[src/rtl/base_emux_stream.sv]
// base_emux_stream: a stream of encoded way numbers steers beats (pkt=0) or
// whole packets (pkt=1) from one of `ways` valid/ready inputs onto a single
// output. The output sits behind a 2-entry skid buffer, so o_v/o_d/o_e come
// straight from flops and i_r never depends combinationally on o_r.
module base_emux_stream #(
   parameter int width     = 1,
   parameter int ways      = 2,
   parameter int sel_width = $clog2(ways),
   parameter bit pkt       = 1'b0
) (
   input  logic                   clk,
   input  logic                   reset_n,
   input  logic                   s_v,
   output logic                   s_r,
   input  logic [0:sel_width-1]   s_d,
   input  logic [0:ways-1]        i_v,
   output logic [0:ways-1]        i_r,
   input  logic [0:width*ways-1]  i_d,
   input  logic [0:ways-1]        i_e,
   output logic                   o_v,
   input  logic                   o_r,
   output logic [0:width-1]       o_d,
   output logic                   o_e,
   output logic                   o_err
);

   localparam logic [0:0] IDLE   = 1'b0;
   localparam logic [0:0] ACTIVE = 1'b1;

   // One extra bit so a token equal to `ways` still compares correctly.
   localparam logic [sel_width:0] ways_lim = (sel_width + 1)'(ways);

   logic [0:0]           state;
   logic [sel_width-1:0] cur;
   logic [1:0]           count;
   logic [width-1:0]     buf_d [2];
   logic                 buf_e [2];

   logic                 active;
   logic                 full;
   logic                 sel_v;
   logic                 sel_e;
   logic [width-1:0]     sel_d;
   logic                 wr_e;
   logic                 xfer;
   logic                 last;
   logic                 tok_acc;
   logic                 tok_ok;
   logic                 rd;

   assign active  = (state == ACTIVE);
   assign full    = (count == 2'd2);
   assign xfer    = active & sel_v & ~full;
   assign last    = xfer & ((pkt == 1'b0) | sel_e);
   assign s_r     = ~active | last;
   assign tok_acc = s_v & s_r;
   assign tok_ok  = ({1'b0, s_d} < ways_lim);
   assign wr_e    = (pkt == 1'b0) ? 1'b1 : sel_e;
   assign rd      = o_v & o_r;

   assign o_v = (count != 2'd0);
   assign o_d = buf_d[0];
   assign o_e = buf_e[0];

   // Pick valid, end marker and data of the currently steered way.
   always_comb begin
      // NOTE: defaults first so every path assigns and no latch is inferred.
      sel_v = 1'b0;
      sel_e = 1'b0;
      sel_d = '0;
      for (int k = 0; k < ways; k++) begin
         if (cur == sel_width'(k)) begin
            sel_v = i_v[k];
            sel_e = i_e[k];
            sel_d = i_d[k*width +: width];
         end
      end
   end

   // Only the steered way sees ready, and only while the buffer has room.
   always_comb begin
      i_r = '0;
      for (int k = 0; k < ways; k++) begin
         i_r[k] = active & (cur == sel_width'(k)) & ~full;
      end
   end

   // Token FSM: accept a way number, stay ACTIVE until its last beat.
   always_ff @(posedge clk or negedge reset_n) begin
      // NOTE: non-blocking assignments here so every flop samples pre-edge values.
      if (!reset_n) begin
         state <= IDLE;
         cur   <= '0;
         o_err <= 1'b0;
      end else begin
         o_err <= tok_acc & ~tok_ok;
         if (tok_acc && tok_ok) begin
            state <= ACTIVE;
            cur   <= s_d;
         end else if (tok_acc || last) begin
            state <= IDLE;
         end
      end
   end

   // Two-entry skid buffer; entry 0 is the head that drives the output.
   always_ff @(posedge clk or negedge reset_n) begin
      // NOTE: both entries are reset because entry 0 drives o_d/o_e directly
      // and must read zero after reset.
      if (!reset_n) begin
         count    <= 2'd0;
         buf_d[0] <= '0;
         buf_d[1] <= '0;
         buf_e[0] <= 1'b0;
         buf_e[1] <= 1'b0;
      end else begin
         case (count)
            2'd0: begin
               if (xfer) begin
                  buf_d[0] <= sel_d;
                  buf_e[0] <= wr_e;
                  count    <= 2'd1;
               end
            end
            2'd1: begin
               if (xfer && rd) begin
                  buf_d[0] <= sel_d;
                  buf_e[0] <= wr_e;
               end else if (xfer) begin
                  buf_d[1] <= sel_d;
                  buf_e[1] <= wr_e;
                  count    <= 2'd2;
               end else if (rd) begin
                  count    <= 2'd0;
               end
            end
            default: begin
               if (rd) begin
                  buf_d[0] <= buf_d[1];
                  buf_e[0] <= buf_e[1];
                  count    <= 2'd1;
               end
            end
         endcase
      end
   end

endmodule

[config.mk]
export PLATFORM = asap7
export DESIGN_NAME = base_emux_stream
export DESIGN_NICKNAME = d
export VERILOG_FILES = /design/src/rtl/base_emux_stream.sv
export SDC_FILE = /design/constraint.sdc
export NUM_CORES = 1
export LEC_CHECK = 0
export ABC_AREA = 1
export ABC_CLOCK_PERIOD_IN_PS = 190
export BUFFER_PORTS_ARGS = -buffer_cell BUFx2_ASAP7_75t_R
export CAP_MARGIN = 20
export CORE_AREA = 2 2 6.5 6.7
export CORNER = TC
export CTS_CLUSTER_DIAMETER = 40
export DETAILED_ROUTE_END_ITERATION = 8
export DIE_AREA = 0 0 8.5 8.7
export PLACE_DENSITY = 0.74
export SLEW_MARGIN = 20
export SYNTH_ARGS = -nofsm -noshare
export SYNTH_HDL_FRONTEND = slang
export SYNTH_SLANG_ARGS = --single-unit
[constraint.sdc]
# times in ps, capacitances in fF
create_clock -name clk -period 190 [get_ports clk]
set_input_delay 38 -clock clk [delete_from_list [all_inputs] [get_ports clk]]
set_output_delay 38 -clock clk [all_outputs]
set_load 2 [all_outputs]
======== Word level (Yosys, flattened, before mapping) ========
Index checks and enable logic that the tools add are counted.
word-level totals
  bits of input ports ..................... 11
  output and inout bits ................... 7
  flip-flop bits (word level) ............. 8
  logic and storage cells ................. 53
cells by class
  reduce and logical (&&, ||, !) cells .... 9
  equality and inequality tests ........... 6
  mux-type cells .......................... 18
  bitwise operators ....................... 13
operators by type and width
  kind                number
  $mux 1              10
  $mux 2              5
  $and 1x1->1         8
  $ne 2x2->1 const B  3
  $reduce_and 3->1    2
  $not 1->1           4
  $pmux 1 s2          2
  $pmux 2 s2          1
  $reduce_and 4->1    1
  $reduce_bool 2->1   2
  $ne 3x3->1 const B  1
  $reduce_bool 3->1   1
  $eq 2x1->1 const B  1
  $eq 2x2->1 const B  1
  $logic_not 2->1     1
  $logic_and 1x1->1   1
  $logic_or 1x1->1    1
  $or 1x1->1          1

======== Logic depth before layout (Yosys ltp) ========
Gate-level depths: netlist of run 1.
  depth after elaboration ................. 8
  mapped depth ............................ 7
  gate-level depth less buffers ........... 6

======== Least setup slack after synthesis of run 1 ========
No wires, ideal clock.
  kind .................................... flip-flop to output port
  from .................................... register count[1]
  to ...................................... output port i_r[0] in the netlist's numbering
  cell stages (with the launch flop) ...... 6
  setup slack ............................. -1.5 ps
  path buffers ............................ 1
  required time ........................... 152.0 ps
  arrival ................................. 153.5 ps
  cells stage by stage .................... DFFASRHQNx1 BUFx6f INVx4 AND2x2 INVx1 AND2x2
on the way
  cells in the longest elaborated chain, start to end .. 3
ends and longest elaborated chain
  item                      line  text
  start: declaration        35    logic [1:0] count;
  start signal: assignment  111   count <= 2'd0;
  start signal: assignment  122   count <= 2'd1;
  start signal: assignment  132   count <= 2'd2;
  $eq 2x2->1                52    assign full = (count == 2'd2);
  $not 1->1                 84    i_r[k] = active & (cur == sel_width'(k)) & ~full;
  $and 1x1->1               84
  end: declaration          17    output logic [0:ways-1] i_r,
No other way between the ends.

======== Worst setup path after layout of run 1 ========
  from .................................... register cur
  to ...................................... output port s_r
on the way
  cells in the longest elaborated chain, start to end .. 4
ends and longest elaborated chain
  item                      line  text
  start: declaration        34    logic [sel_width-1:0] cur;
  start signal: assignment  93    cur <= '0;
  start signal: assignment  99    cur <= s_d;
  $mux 1                    72    if (cur == sel_width'(k)) begin
  $and 1x1->1 (2 in a row)  53    assign xfer = active & sel_v & ~full;
  $or 1x1->1                55    assign s_r = ~active | last;
  end: declaration          14    output logic s_r,
No other way between the ends.

==> results of run 1 <==
-- sequential cells by signal (all words and copies together) (netlist names) --
register,flops
o_e,1
count,2
buf_e,1
cur,1
buf_d,1
active,1
o_d,1
-- worst max-delay path by stage --
stage / endpoint / slack (ps) / cells past startpoint
global placement: o_d / -7 / 7
CTS: s_r / -41 / 5
finish: s_r / -39 / 5
global route: s_r / -46 / 5
floorplan: buf_d[0] / 0.2 / 6
detailed placement: o_d / -10 / 7
-- power groups by stage --
stage                      Clock, W  Sequential, W  Combinational, W
after floorplan                   0      0.0000769          0.000159
after global placement            0      0.0000783          0.000230
after detailed placement          0      0.0000787          0.000233
after CTS                 0.0000330      0.0000761          0.000273
after global routing      0.0000349      0.0000772          0.000292
final                     0.0000326      0.0000760          0.000278
-- layer usage --
metal | global-route usage | up-vias | wire, um
M5 | 0.02536 | 0 | 12
M7 | 0 | - | 0
M2 | 0.06379 | 382 | 70
M6 | 0 | 0 | 0
M3 | 0.06209 | 24 | 87
M1 | - | 294 | -
M4 | 0.01376 | 8 | 12
-- cells by family (layout without fill, tap and decap cells) --
| group | count (synthesis) | after routing |
|---|---|---|
| AOI/OAI and AO/OA | 16 | 16 |
| buffers and inverters | 17 | 54 |
| DFF | 8 | 8 |
| other | 2 | 9 |
| and+or+nand+nor | 29 | 29 |
-- critical path, cell delays in order, from the launching register on --
cell and delay (ps):
DFFASRHQNx1 59, BUFx6f 24, AND2x4 22, NOR2x2 10, OAI21x1 15, BUFx3 22
-- per-stage QoR --
step | TNS, ps | setup WS [ps]
6_report | -213.2 | -39.38
5_1_grt | -279.7 | -46.42
4_1_cts | -217.7 | -41.16
3_5_place_dp | -43.80 | -9.632
3_3_place_gp | -31.39 | -6.657
2_1_floorplan | 0 | 0.1559
-- final cells by class --
cell class	instances	area, um2	share of cell area
Multi-Input combinational cell	45	5.088	0.3681
Timing Repair Buffer	38	3.455	0.2500
Clock buffer	3	0.2187	0.01582
Sequential cell	8	3.033	0.2194
Inverter	13	0.6998	0.05063
Tie cell	9	0.3937	0.02848
Tap cell	32	0.9331	0.06751
-- cells in the final DEF, fill, tap and decap left out, drive strengths merged --
cell and instances:
OA21 2, TIELO 1, AO21 1, TIEHI 8
AOI21 5, OAI21 8, AND2 5, DFFASRHQN 8
AND3 1, INV 13, NAND2 15, NAND3 2
BUF 41, NOR2 6
-- what timing repair did --
action,4_1_cts,5_1_grt
setup buffers,5,1
cloned,0,0
hold buffers,1,0
gates resized for setup,11,3
endpoints found under the hold margin,8,0
pin swaps,5,4
setup endpoints to repair,8,11
==> metrics.yaml, run 1 <==
drt:
  wl_per_cell_um: 1.230
  final_antenna_net_count: 0
  drt_wl_total_um: 182
  drtIter0Drc: 4
  remaining_drc_errors: 0
  via_count: 708
  viasPerCell: 4.784
  dr.pass1.iters: 3
yosys:
  synthArstFlopShare: 1.000
  synth-warning-count: 1
  synth-xor-area-share: 0
  synth_top_cell_area_share: 0.3427
  synth_common_cells: "14 x NAND2x1, 11 x INVx1, 8 x DFFASRHQNx1, 8 x OAI21x1, 6 x NOR2x1"
  synth_most_common_cell: "NAND2x1"
  synthesis.area_um2: 8.850
  yosysSeqAreaShare: 0.3427
  synth_cell_types: 19
  synthTopCellsByArea: "DFFASRHQNx1 34%, NAND2x1 14%, OAI21x1 11%, AOI21x1 6.6%, NOR2x1 5.9%"
  synth_flop_cell: "DFFASRHQNx1"
  synth_seq_cells: 8
  synth_comb_area_leader: "simple AND/OR/NAND/NOR gates"
  synth_compound_gate_area_share: 0.2043
  syn_avg_cell_area_um2: 0.1229
  yosys.area_share.simple: 0.3229
  synth_top_cell_by_area: "DFFASRHQNx1"
  synthAdderAreaFrac: 0
  synth_cells: 72
cells_and_area:
  area_growth_pct: 56.18
  final_nets: 129
  num-fill-cells: 108
  stdcell_area_um2: 13.82
  final_cells: 148
  drive_gt1_frac: 0.5086
  diodes: 0
  fin_util: 0.7226
cts:
  clk_root_buffer_cell: "BUFx2"
  clkSinkCount: 8
  cts_tree: "done"
  clockBufferDepth: 2
  cts_max_level: 1
  cts_inserted_buffers: 3
  clk_latency_ps: 37
  path_clk_slew_ps: 16
run_status:
  violations: "setup timing"
  outcome: "finished with violations"
sta:
  finalHoldViolCount: 0
  fmax_mhz: 4360
  worst_pin_slew_ps: 42.84
  grt_setup_unrepaired: "yes"
  post-route-period-util: 1.207
  skew_ps: 1.857
  slew_viol_final: 0
  setup_slack_ps: -39.38
  fin_crit_ps: 229.4
  hold_ws_ps: 12.55
  setup_viol: 9
  slew_headroom: 0.8661
placement:
  dpl.hpwl_um: 152.3
  gp_congestion: 0.5159
  post_dp_cell_area_um2: 12.45
  placedCellCount: 139
  place.port_buffers: 14
critical_path:
  r2r_end: "cur"
  critPathRequiredTime_ps: 152
  crit_fanout: 6
  r2r_slack_ps: -21
  worstSetupPathType: "reg2out"
  r2r-start: "cur"
  cp-start-kind: "flop"
  arrival_ps: 191
  startpoint: "cur"
  endpoint_kind: "output port"
  worstRegToRegCells: 8
global_route:
  grt_pass1_vias: 720
  grt_max_degree: 9
  overflow: 0
  track_usage: 0.03350
  grt_first_pass_wirelength_um: 302
power_and_ir_drop:
  pwr-share-seq: 0.197
  p_clk_frac: 0.084
  ir_drop_mv: 10.30
  swShare: 0.4164
  p_sw_w: 0.0001610
  p_per_area_mw_per_mm2: 27980
  intPower_w: 0.0002257
  pwr-share-comb: 0.719
  fin_total_pwr_w: 0.0003867
  p_leak_nw: 11.33
die:
  fp.dieW_um: 8.500
  core_area_um2: 19.13
  rows: 16
  die_area_um2: 73.95
  die_h_um: 8.700
  io_pins: 18
  start_util: 0.4626
worst_hold_path:
  hold_path.class: "in2async"
flow_run:
  drv_cap: 0
No activity file was read; power rests on OpenSTA's default activity.
==> run 2: changes to the inputs <==
--- a/config.mk
+++ b/config.mk
@@ -5,16 +5,15 @@
 export SDC_FILE = /design/constraint.sdc
 export NUM_CORES = 1
 export LEC_CHECK = 0
-export ABC_AREA = 1
 export ABC_CLOCK_PERIOD_IN_PS = 190
 export BUFFER_PORTS_ARGS = -buffer_cell BUFx2_ASAP7_75t_R
 export CAP_MARGIN = 20
-export CORE_AREA = 2 2 6.5 6.7
+export CORE_AREA = 2 2 6.2 6.4
 export CORNER = TC
 export CTS_CLUSTER_DIAMETER = 40
 export DETAILED_ROUTE_END_ITERATION = 8
-export DIE_AREA = 0 0 8.5 8.7
-export PLACE_DENSITY = 0.74
+export DIE_AREA = 0 0 8.2 8.4
+export PLACE_DENSITY = 0.73
 export SLEW_MARGIN = 20
 export SYNTH_ARGS = -nofsm -noshare
 export SYNTH_HDL_FRONTEND = slang
==> run 2 against run 1 <==
  * The run still ends with setup timing unresolved
  * Fmax is 7.0% lower
  * Cell count is 13% lower
  * Sequential power is 2% higher
  * Core utilization down 1.2 points
  * Non-clock buffer count shrank 2
  * Wire length shrank 1.6%
  * First-iteration DRC count is 130% higher
  * Synthesized cell count decreased by 22%
==> metrics.yaml, run 2 <==
yosys:
  yosys.area_share.simple: 0.2312  # -0.09167
  synth_comb_area_leader: "compound AO/OA/AOI/OAI gates"
  synth_top_cell_area_share: 0.4111  # +0.06840
  synth_common_cells: "9 x INVx1, 8 x DFFASRHQNx1, 6 x NAND2x1"
  synth_cells: 56  # -22%
  synthesis.area_um2: 7.377  # -17%
  synth_compound_gate_area_share: 0.2391  # +0.03485
  synthAdderAreaFrac: 0  # unchanged
  synth_most_common_cell: "INVx1"
  synth_top_cell_by_area: "DFFASRHQNx1"
  synth-xor-area-share: 0  # unchanged
  yosysSeqAreaShare: 0.4111  # +0.06840
  synth_flop_cell: "DFFASRHQNx1"
  synth_cell_types: 24  # +5
  synth-warning-count: 1  # unchanged
  synthTopCellsByArea: "DFFASRHQNx1 41%, NAND2x1 7.1%, INVx1 5.3%, AND2x2 4.7%, AO21x1 4.7%"
  synth_seq_cells: 8  # unchanged
  syn_avg_cell_area_um2: 0.1317  # +7.2%
  synthArstFlopShare: 1.000  # unchanged
drt:
  drt_wl_total_um: 179  # -1.6%
  wl_per_cell_um: 1.388  # +13%
  drtIter0Drc: 9  # +5
  dr.pass1.iters: 4  # +1
  final_antenna_net_count: 0  # unchanged
  viasPerCell: 5.031  # +5.2%
  remaining_drc_errors: 0  # unchanged
  via_count: 649  # -8.3%
global_route:
  overflow: 0  # unchanged
  grt_first_pass_wirelength_um: 277  # -8.3%
  grt_max_degree: 9  # unchanged
  grt_pass1_vias: 622  # -14%
  track_usage: 0.03259  # -0.0009028
power_and_ir_drop:
  p_per_area_mw_per_mm2: 26320  # -5.9%
  pwr-share-comb: 0.642  # -0.077
  p_clk_frac: 0.109  # +0.025
  ir_drop_mv: 6.260  # -39%
  pwr-share-seq: 0.248  # +0.051
  intPower_w: 0.0001977  # -12%
  swShare: 0.3639  # -0.05258
  fin_total_pwr_w: 0.0003108  # -20%
  p_leak_nw: 9.358  # -17%
  p_sw_w: 0.0001131  # -30%
critical_path:
  arrival_ps: 209  # +17 ps
  r2r_slack_ps: -39  # -18 ps
  cp_top_family: "flip-flops"
  cpPeakStageDelay_ps: 65  # +6 ps
  crit_fanout: 3  # -3
  crit_buf_inv: 3  # +1
  cp-start-kind: "flop"
  r2r-start: "cur"
  slowest_stage: "DFFASRHQNx1"
  r2r_end: "buf_e[0]"
  crit_chain: "BUFx3, INVx3, AO21x2, AO21x1, BUFx3"
  critPathRequiredTime_ps: 152  # about the same
  worstSetupPathType: "reg2out"
  path_common_cell: "BUFx3"
  endpoint_kind: "output port"
  worstRegToRegCells: 7  # -1
cts:
  clockBufferDepth: 2  # unchanged
  clkSinkCount: 8  # unchanged
  cts_inserted_buffers: 3  # unchanged
  clk_latency_ps: 38  # about the same
  clk_root_buffer_cell: "BUFx2"
  path_clk_slew_ps: 17  # about the same
  cts_tree: "done"
  cts_max_level: 1  # unchanged
cells_and_area:
  largest_reg_flops: 2  # unchanged
  num-fill-cells: 85  # -21%
  drive_gt1_frac: 0.5354  # +0.02673
  diodes: 0  # unchanged
  final_nets: 112  # -13%
  layout_common_cells: "22 x BUFx3, 14 x BUFx2, 8 x INVx1, 8 x DFFASRHQNx1, 8 x TIEHIx1"
  largest_register: "count"
  fin_util: 0.7105  # -0.01204
  final_common_cell: "BUFx3"
  multi_input_area_um2: 3.645  # -28%
  area_growth_pct: 60.09
  seqCellArea_um2: 3.033  # unchanged
die:
  die_area_um2: 68.88  # -6.9%
  rows: 15  # -1
  start_util: 0.4438  # -0.01881
  fp.dieW_um: 8.200  # -3.5%
  io_pins: 18  # unchanged
  die_h_um: 8.400  # -3.4%
  core_area_um2: 16.62  # -13%
sta:
  worst_pin_slew_ps: 39.94  # -2.897 ps
  post-route-period-util: 1.298  # +0.09110
  fmax_mhz: 4054  # -7.0%
  setup_slack_ps: -56.69  # -17.31 ps
  skew_ps: 1.940  # +0.08358 ps
  setup_viol: 12  # +3
  fin_crit_ps: 246.7  # +17.31 ps
  finalHoldViolCount: 0  # unchanged
  slew_viol_final: 0  # unchanged
  grt_setup_unrepaired: "yes"
  finalSetupTns_ps: -334.3  # -121.1 ps
  slew_headroom: 0.8752  # +0.009055
placement:
  dp_worst_setup_slack_ps: -24.67  # -15.03 ps
  gp_congestion: 0.5113  # -0.89%
  place.port_buffers: 14  # unchanged
  dpl.hpwl_um: 131.5  # -14%
run_status:
  violations: "setup timing"
  outcome: "finished with violations"
worst_hold_path:
  hold_path.class: "in2async"
flow_run:
  drv_cap: 0  # unchanged
[run 2: cell families (layout without fill, tap and decap cells)]
kind of cell	Yosys count	after routing
simple gates	18	18
flops	8	8
other cells	2	9
buf+inv	13	49
compound gates	15	15
[run 2: worst max-delay path by stage]
stage | startpoint | end | slack [ps] | depth (start not counted)
floorplan | cur | count[0] | -19 | 4
global placement | cur | count[0] | -23 | 4
detailed placement | cur | count[0] | -25 | 4
CTS | cur | s_r | -56 | 5
global route | cur | s_r | -65 | 5
finish | cur | s_r | -57 | 5
[run 2: metal layers]
layer  share of wire  vias up  wire length, um  GRT usage
M4             0.084       14               15    0.01831
M6                 0        0                0          0
M2              0.33      341               59    0.05301
M1                 -      265                -          -
M3              0.50       29               90    0.07110
M5             0.073        0               13    0.01653
M7                 0        -                0          0
[run 2: cell type report]
class,count,area share
clock buffer,3,0.01852
inverter,10,0.04074
multi-input combinational,33,0.3086
sequential,8,0.2568
tap,30,0.07407
tie,9,0.03333
timing repair buffer,36,0.2679
[run 2: stage by stage]
stage,hold slack (ps),instance area [um2],cells
after floorplan,16.84,7.713,63
after global placement,38.38,10.03,113
after detailed placement,38.67,10.03,113
after CTS,10.12,11.33,125
after global routing,7.212,11.81,129
final,10.64,11.81,129
[run 2: power by group through the flow]
| stage | Combinational [W] | Sequential [W] | Clock (W) |
|---|---|---|---|
| after floorplan | 0.000102 | 0.0000807 | 0 |
| after global placement | 0.000139 | 0.0000821 | 0 |
| final | 0.000200 | 0.0000772 | 0.0000340 |
| after CTS | 0.000180 | 0.0000782 | 0.0000342 |
| after detailed placement | 0.000141 | 0.0000823 | 0 |
| after global routing | 0.000207 | 0.0000782 | 0.0000370 |
[run 2: what timing repair did]
action | 4_1_cts | 5_1_grt
pin swaps | 8 | 6
gates cloned | 0 | 0
setup endpoints to repair | 10 | 13
hold buffers | 1 | 0
setup buffers | 8 | 5
gates resized for setup | 10 | 3
hold endpoints to repair | 8 | 0
